--- src/rtl/bimodal_btb_predictor_if.sv ---
// ----------------------------------------------------------------------------
// bimodal_btb_predictor_if
// Groups the pipeline-facing signals of the next-PC predictor.
//   master : pipeline side; drives the IF fetch PC, the EX resolution info
//            and the stall, and receives the prediction/flush/perf counters.
//   slave  : predictor side.
// Signals:
//   i_stall, i_pc_if                          IF-stage inputs
//   i_pc_ex, i_is_br_ex, i_is_jump_ex,
//   i_taken_ex, i_target_ex                   EX-stage resolution inputs
//   o_next_pc, o_pred_taken_if, o_flush       next-PC selection
//   o_br_cnt, o_mispred_cnt                   saturating perf counters
// ----------------------------------------------------------------------------
interface bimodal_btb_predictor_if #(
    parameter int unsigned XLEN  = 32,
    parameter int unsigned CNT_W = 32
);
    logic             i_stall;
    logic [XLEN-1:0]  i_pc_if;
    logic [XLEN-1:0]  i_pc_ex;
    logic             i_is_br_ex;
    logic             i_is_jump_ex;
    logic             i_taken_ex;
    logic [XLEN-1:0]  i_target_ex;
    logic [XLEN-1:0]  o_next_pc;
    logic             o_pred_taken_if;
    logic             o_flush;
    logic [CNT_W-1:0] o_br_cnt;
    logic [CNT_W-1:0] o_mispred_cnt;

    modport master (
        output i_stall, i_pc_if, i_pc_ex, i_is_br_ex, i_is_jump_ex, i_taken_ex, i_target_ex,
        input  o_next_pc, o_pred_taken_if, o_flush, o_br_cnt, o_mispred_cnt
    );

    modport slave (
        input  i_stall, i_pc_if, i_pc_ex, i_is_br_ex, i_is_jump_ex, i_taken_ex, i_target_ex,
        output o_next_pc, o_pred_taken_if, o_flush, o_br_cnt, o_mispred_cnt
    );
endinterface

--- src/rtl/bimodal_btb_predictor.sv ---
// ----------------------------------------------------------------------------
// bimodal_btb_predictor
// IF-stage next-PC predictor: direct-mapped BTB with 2-bit saturating
// direction counters. The IF prediction is carried through ID (pid) and EX
// (pex), compared with the EX outcome, and a mismatch raises o_flush with the
// corrected PC on o_next_pc in the same cycle.
// Ports:
//   i_clk    clock, all state on the rising edge
//   i_rst_n  synchronous active-low reset
//   bus      slave modport of bimodal_btb_predictor_if (IF/EX inputs,
//            next PC, prediction, flush, perf counters)
// MODE 0 degrades to static not-taken: the table is never read or written.
// ----------------------------------------------------------------------------
module bimodal_btb_predictor #(
    parameter int unsigned XLEN    = 32,
    parameter int unsigned ENTRIES = 16,
    parameter int unsigned MODE    = 1,
    parameter int unsigned CNT_W   = 32
) (
    input logic                    i_clk,
    input logic                    i_rst_n,
    bimodal_btb_predictor_if.slave bus
);
    localparam int unsigned IDX   = $clog2(ENTRIES);
    localparam int unsigned TAG_W = XLEN - IDX - 2;
    localparam bit          BIMODAL = (MODE == 1);

    // BTB storage
    logic [ENTRIES-1:0] valid_q;
    logic [ENTRIES-1:0] is_jump_q;
    logic [1:0]         ctr_q    [ENTRIES];
    logic [TAG_W-1:0]   tag_q    [ENTRIES];
    logic [XLEN-1:0]    target_q [ENTRIES];

    // Prediction tracking: ID and EX copies of {taken, target}
    logic            pid_taken_q, pex_taken_q;
    logic [XLEN-1:0] pid_target_q, pex_target_q;

    logic [CNT_W-1:0] br_cnt_q, mispred_cnt_q;

    // IF lookup
    logic [IDX-1:0]   idx_if;
    logic [TAG_W-1:0] tag_if;
    logic             hit_if;
    logic             pred_taken;
    logic [XLEN-1:0]  pred_target;

    // EX resolution
    logic [IDX-1:0]   idx_ex;
    logic [TAG_W-1:0] tag_ex;
    logic             hit_ex;
    logic             res;
    logic             act;
    logic             flush;
    logic [XLEN-1:0]  correct_pc;
    logic             tbl_we;

    always_comb begin
        idx_if      = bus.i_pc_if[IDX+1:2];
        tag_if      = bus.i_pc_if[XLEN-1:IDX+2];
        hit_if      = valid_q[idx_if] && (tag_q[idx_if] == tag_if);
        pred_taken  = BIMODAL && hit_if && (is_jump_q[idx_if] || ctr_q[idx_if][1]);
        pred_target = target_q[idx_if];

        idx_ex = bus.i_pc_ex[IDX+1:2];
        tag_ex = bus.i_pc_ex[XLEN-1:IDX+2];
        hit_ex = valid_q[idx_ex] && (tag_q[idx_ex] == tag_ex);

        res   = bus.i_is_br_ex | bus.i_is_jump_ex;
        act   = bus.i_is_jump_ex | bus.i_taken_ex;
        flush = res && ((act != pex_taken_q) ||
                        (act && (bus.i_target_ex != pex_target_q)));
        correct_pc = act ? bus.i_target_ex : bus.i_pc_ex + XLEN'(4);
        tbl_we     = BIMODAL && res;
    end

    always_comb begin
        if (flush) begin
            bus.o_next_pc = correct_pc;
        end else if (pred_taken) begin
            bus.o_next_pc = pred_target;
        end else begin
            bus.o_next_pc = bus.i_pc_if + XLEN'(4);
        end
        bus.o_pred_taken_if = pred_taken;
        bus.o_flush         = flush;
        bus.o_br_cnt        = br_cnt_q;
        bus.o_mispred_cnt   = mispred_cnt_q;
    end

    // Valid bits and direction counters; the only table state needing reset.
    always_ff @(posedge i_clk) begin
        if (!i_rst_n) begin
            valid_q <= '0;
            for (int i = 0; i < int'(ENTRIES); i++) begin
                ctr_q[i] <= 2'd1;
            end
        end else if (tbl_we) begin
            if (act) begin
                if (hit_ex) begin
                    ctr_q[idx_ex] <= (ctr_q[idx_ex] == 2'd3) ? 2'd3 : ctr_q[idx_ex] + 2'd1;
                end else begin
                    valid_q[idx_ex] <= 1'b1;
                    ctr_q[idx_ex]   <= 2'd2;
                end
            end else if (hit_ex) begin
                ctr_q[idx_ex] <= (ctr_q[idx_ex] == 2'd0) ? 2'd0 : ctr_q[idx_ex] - 2'd1;
            end
        end
    end

    // Tag/target/kind payload: written on any taken resolution (refresh on
    // hit, allocate on miss); meaningless while the valid bit is clear.
    always_ff @(posedge i_clk) begin
        if (i_rst_n && tbl_we && act) begin
            tag_q[idx_ex]     <= tag_ex;
            target_q[idx_ex]  <= bus.i_target_ex;
            is_jump_q[idx_ex] <= bus.i_is_jump_ex;
        end
    end

    // Prediction tracking; flush wins over stall.
    always_ff @(posedge i_clk) begin
        if (!i_rst_n || flush) begin
            pid_taken_q  <= 1'b0;
            pid_target_q <= '0;
            pex_taken_q  <= 1'b0;
            pex_target_q <= '0;
        end else if (bus.i_stall) begin
            pex_taken_q  <= 1'b0;
            pex_target_q <= '0;
        end else begin
            pid_taken_q  <= pred_taken;
            pid_target_q <= pred_taken ? pred_target : '0;
            pex_taken_q  <= pid_taken_q;
            pex_target_q <= pid_target_q;
        end
    end

    // Saturating performance counters
    always_ff @(posedge i_clk) begin
        if (!i_rst_n) begin
            br_cnt_q      <= '0;
            mispred_cnt_q <= '0;
        end else begin
            if (res && (br_cnt_q != '1)) begin
                br_cnt_q <= br_cnt_q + CNT_W'(1);
            end
            if (flush && (mispred_cnt_q != '1)) begin
                mispred_cnt_q <= mispred_cnt_q + CNT_W'(1);
            end
        end
    end
endmodule

--- src/flat_wrapper.sv ---
// flat-port wrapper written by rule: the top's interface ports become plain ports
module bimodal_btb_predictor_flat 
#(
    parameter int unsigned XLEN    = 32,
    parameter int unsigned ENTRIES = 16,
    parameter int unsigned MODE    = 1,
    parameter int unsigned CNT_W   = 32
)
  (i_clk, i_rst_n, bus_i_stall, bus_i_pc_if, bus_i_pc_ex, bus_i_is_br_ex, bus_i_is_jump_ex, bus_i_taken_ex, bus_i_target_ex, bus_o_next_pc, bus_o_pred_taken_if, bus_o_flush, bus_o_br_cnt, bus_o_mispred_cnt);
  bimodal_btb_predictor_if #(.XLEN(XLEN), .CNT_W(CNT_W)) bus_i ();
  input logic i_clk;
  input logic i_rst_n;
  input wire logic [$bits(bus_i.i_stall)-1:0] bus_i_stall;
  input wire logic [$bits(bus_i.i_pc_if)-1:0] bus_i_pc_if;
  input wire logic [$bits(bus_i.i_pc_ex)-1:0] bus_i_pc_ex;
  input wire logic [$bits(bus_i.i_is_br_ex)-1:0] bus_i_is_br_ex;
  input wire logic [$bits(bus_i.i_is_jump_ex)-1:0] bus_i_is_jump_ex;
  input wire logic [$bits(bus_i.i_taken_ex)-1:0] bus_i_taken_ex;
  input wire logic [$bits(bus_i.i_target_ex)-1:0] bus_i_target_ex;
  output wire logic [$bits(bus_i.o_next_pc)-1:0] bus_o_next_pc;
  output wire logic [$bits(bus_i.o_pred_taken_if)-1:0] bus_o_pred_taken_if;
  output wire logic [$bits(bus_i.o_flush)-1:0] bus_o_flush;
  output wire logic [$bits(bus_i.o_br_cnt)-1:0] bus_o_br_cnt;
  output wire logic [$bits(bus_i.o_mispred_cnt)-1:0] bus_o_mispred_cnt;
  assign bus_i.i_stall = bus_i_stall;
  assign bus_i.i_pc_if = bus_i_pc_if;
  assign bus_i.i_pc_ex = bus_i_pc_ex;
  assign bus_i.i_is_br_ex = bus_i_is_br_ex;
  assign bus_i.i_is_jump_ex = bus_i_is_jump_ex;
  assign bus_i.i_taken_ex = bus_i_taken_ex;
  assign bus_i.i_target_ex = bus_i_target_ex;
  assign bus_o_next_pc = bus_i.o_next_pc;
  assign bus_o_pred_taken_if = bus_i.o_pred_taken_if;
  assign bus_o_flush = bus_i.o_flush;
  assign bus_o_br_cnt = bus_i.o_br_cnt;
  assign bus_o_mispred_cnt = bus_i.o_mispred_cnt;
  bimodal_btb_predictor #(.XLEN(XLEN), .ENTRIES(ENTRIES), .MODE(MODE), .CNT_W(CNT_W)) u_core (.i_clk(i_clk), .i_rst_n(i_rst_n), .bus(bus_i));
endmodule
--- config.mk ---
export PLATFORM = ihp-sg13g2
export DESIGN_NAME = bimodal_btb_predictor_flat
export DESIGN_NICKNAME = d
export VERILOG_FILES = /design/src/rtl/bimodal_btb_predictor_if.sv /design/src/rtl/bimodal_btb_predictor.sv /design/src/flat_wrapper.sv
export SDC_FILE = /design/constraint.sdc
export NUM_CORES = 2
export LEC_CHECK = 0
export ABC_AREA = 1
export BUFFER_PORTS_ARGS = -buffer_cell sg13g2_buf_4
export CORE_ASPECT_RATIO = 1.4
export CORE_UTILIZATION = 65
export DETAILED_ROUTE_END_ITERATION = 10
export PLACE_DENSITY = 0.87
export SETUP_SLACK_MARGIN = 0.4
export SYNTH_ARGS = -nofsm -noshare
export SYNTH_HDL_FRONTEND = slang
export SYNTH_SLANG_ARGS = --single-unit
--- constraint.sdc ---
create_clock -name i_clk -period 5.9 [get_ports i_clk]
set_input_delay 0.295 -clock i_clk [delete_from_list [all_inputs] [get_ports i_clk]]
set_output_delay 0.295 -clock i_clk [all_outputs]
set_load 0.05 [all_outputs]
==> qor.tcl <==
set qor(min_to) {u_core.pid_target_q[25]$_SDFFE_PP0N_}
set qor(rr_endpoint) {u_core.pid_target_q[5]$_SDFFE_PP0N_}
set qor(arrival_ns) 4.46
set qor(postSynthRegisterBits) 1122
set qor(finish.net_count) 8178
set qor(global_route.usage.total_pct) 19.1
set qor(overflow) 0
set qor(worstHoldPathType) {in -> reg}
set qor(detailed_place_hpwl_mm) 213
set qor(critPathKind) {in -> out}
set qor(timing.hold.worst.start) {bus_i_stall}
set qor(final.period_utilization_pct) 80.6
set qor(grt_use_metal3_pct) 27.9
set qor(floorplan.core_area_um2) 155000
set qor(fin_util_pct) 78.7
set qor(area_delta_synth_final_pct) 20.3
set qor(ff2ff_setup_slack_ns) 2.66
set qor(reg2reg_depth) 13
set qor(die_span_y_um) 502
set qor(skew_ns) 0.0179
set qor(setup_total_negative_slack_ns) 0
set qor(outcome) {finished with violations}
set qor(min_delay_path_depth) 3
set qor(fmaxAchievable_ghz) 0.210
set qor(use_metal4_pct) 4.21
set qor(final_critical_period_ns) 4.76
set qor(yosys.area.top_type_share_pct) 54.3
set qor(final_max_slew_viols) 0
set qor(cts_tree) {built}
set qor(synthesis.area_um2) 101000
set qor(fillCellCount) 6086
set qor(p_leak_nw) 2920
set qor(fanout_violations) 1
set qor(drt-wirelength-per-cell_um) 34.7
set qor(fp.dieW_um) 369
set qor(rsz0062_at_grt) {no}
set qor(synth_area_leaders) {dfrbpq_1, nand2_1, o21ai_1}
set qor(cts_num_sinks) 1122
set qor(violations) {fanout limit}
set qor(cp_capture_type) {output port}
set qor(cell_type_with_the_largest_total_area_after_synthesis) {dfrbpq_1}
set qor(final_common_cell) {nand2_1}
set qor(critical_path.reg2reg.startpoint) {u_core.pex_target_q[8]$_SDFF_PP0_}
set qor(startpoint_type) {input pin}
set qor(synth_seq_area_share_pct) 54.3
set qor(cts_root_buffer) {buf_16}
set qor(worst-path-max-fanout) 8
set qor(post_synth_inst_count) 6412
set qor(finalSetupViolations) 0
set qor(highest_count_cells_in_the_layout_ignoring_fill_and_taps) {nand2_1, dfrbpq_1, tiehi}
set qor(tightest_slew_ns) 0.878
set qor(syn-mean-instance-area_um2) 15.8
set qor(global_route.usage.metal2_pct) 45.7
set qor(finalHoldViolCount) 0
set qor(ctsHtreeMaxLevel) 5
set qor(well_tap_count) 0
set qor(dieArea_um2) 185000
set qor(cts_buffer_depth) 4
set qor(cts_inserted_buffers) 190
set qor(floorplan.initialDensity_pct) 65.4
set qor(cp_data_required_time_ns) 5.61
set qor(relSlewSlack_pct) 65.0
set qor(ios) 200
set qor(grt_pass1_vias) 51800
set qor(synth-warning-count) 1
set qor(n_antenna_cell) 0
set qor(timing.hold.ws_ns) 0.109
set qor(drt-vias-per-instance) 7.00
set qor(grt_first_pass_wirelength_mm) 408
set qor(fp-row-count) 123
set qor(drt-pass1-iter-count) 6
set qor(postSynth.topFlopCell) {dfrbpq_1}
set qor(power_per_cell_area_nw_per_um2) 183
set qor(drc_errors) 0
set qor(max-cap-violations) 0
set qor(globalplace.congestion) 0.702
set qor(drive_gt1_share_pct) 5.54
set qor(path_clk_slew_ns) 0.03
set qor(yosysUniqueCellTypes) 35
set qor(maximum_number_of_pins_on_one_net_before_global_route_repair) 17
set qor(place.port_buffers) 199
set qor(finalWirelength_mm) 281
set qor(insertion_delay_ns) 0.42
set qor(dr.first_iter.drc_count) 6684
set qor(busiest_layer) {Metal2}
set qor(grt_antenna_before_repair) 0
set qor(vdd.ir_drop.worst_mv) 6.63
set qor(via_count) 56600
set qor(ant_nets) 0
[metal layers]
metal   part of all wire (%)  routed length (um)
Metal4                    15               41400
Metal3                    41              114000
Metal2                    43              119000
Metal5                   2.0                5710
[cell families after synthesis]
group	synth area share, %
simple gates	17.5
compound gates	20.6
flops	54.3
buf+inv	6.58
xor+xnor	1.03
other cells	0.00717
[worst max-delay path, cell delays in order]
cell and delay, ns:
buf_4 0.09, nand2_2 0.07, buf_1 0.23, buf_1 0.30
nor2_2 0.18, nand4_1 0.25, nor3_2 0.20, nand4_1 0.45
nor3_2 0.22, nand4_1 0.50, nor3_2 0.23, nand3_1 0.24
nor3_2 0.21, nand3_1 0.30, nor3_2 0.25, nand2_2 0.08
nand2_1 0.04, nand3_1 0.12, nand2_2 0.06, nand2_2 0.04
buf_4 0.10
[timing repair]
action,4_1_cts,5_1_grt
gates resized for setup,0,0
setup buffers,0,0
hold buffers,1,0
hold endpoints to repair,1,0
[cell usage after synthesis, types with 6 or more instances]
library cell,count
o21ai_1,1053
a21o_1,30
nand3_1,214
dfrbpq_1,1122
nor3_2,11
a22oi_1,555
nor3_1,76
xnor2_1,47
nand2_1,1453
buf_1,488
and3_1,11
nor2_1,178
buf_8,19
nand2_2,16
inv_1,213
nand3b_1,12
a21oi_1,421
and2_1,19
a221oi_1,77
nor4_1,23
buf_2,104
nor2_2,10
nand4_1,70
nand2b_1,39
nor2b_1,81
and4_1,6
xor2_1,25
buf_4,22
[worst max path at each step]
stage                         from                end  cells after the start
finish              bus_i_pc_if[2]  bus_o_next_pc[31]                     21
global route        bus_i_pc_if[2]  bus_o_next_pc[29]                     18
CTS                 bus_i_pc_if[2]  bus_o_next_pc[31]                     20
detailed placement  bus_i_pc_if[2]  bus_o_next_pc[31]                     21
global placement    bus_i_pc_if[2]   bus_o_next_pc[4]                     22
floorplan           bus_i_pc_if[2]   bus_o_next_pc[3]                     21
[state kept, by name, indices dropped and copies added (netlist names)]
register / cells
u_core.pid_target_q: 32
u_core.valid_q: 16
u_core.bus.o_br_cnt: 32
u_core.tag_q: 416
u_core.pex_taken_q: 1
u_core.ctr_q: 32
u_core.is_jump_q: 16
u_core.target_q: 512
u_core.pid_taken_q: 1
u_core.bus.o_mispred_cnt: 32
u_core.pex_target_q: 32
[where the power goes]
part / internal, W / switching (W)
Sequential: 0.0121 / 0.000682
Combinational: 0.000717 / 0.00135
Clock: 0.00503 / 0.00244
Total: 0.0178 / 0.00447
[area by class of cell]
| type | count | area (um2) | share of cell area, % |
|---|---|---|---|
| sequential | 1122 | 55000 | 45.1 |
| multi-input combinational | 4436 | 39700 | 32.6 |
| clock buffer | 204 | 9250 | 7.60 |
| timing repair buffer | 990 | 8640 | 7.09 |
| tie | 1122 | 8140 | 6.68 |
| inverter | 214 | 1170 | 0.958 |
[stage by stage]
step	instances	power [W]	setup slack [ns]	instance area (um2)
6_report	8088	0.0223	1.14	122000
5_1_grt	8088	0.0228	1.04	122000
3_3_place_gp	7883	0.0146	1.63	113000
2_1_floorplan	7533	0.0139	3.03	109000
3_5_place_dp	7883	0.0147	1.46	113000
4_1_cts	8088	0.0221	1.43	122000
(Power assumes the default switching activity.)
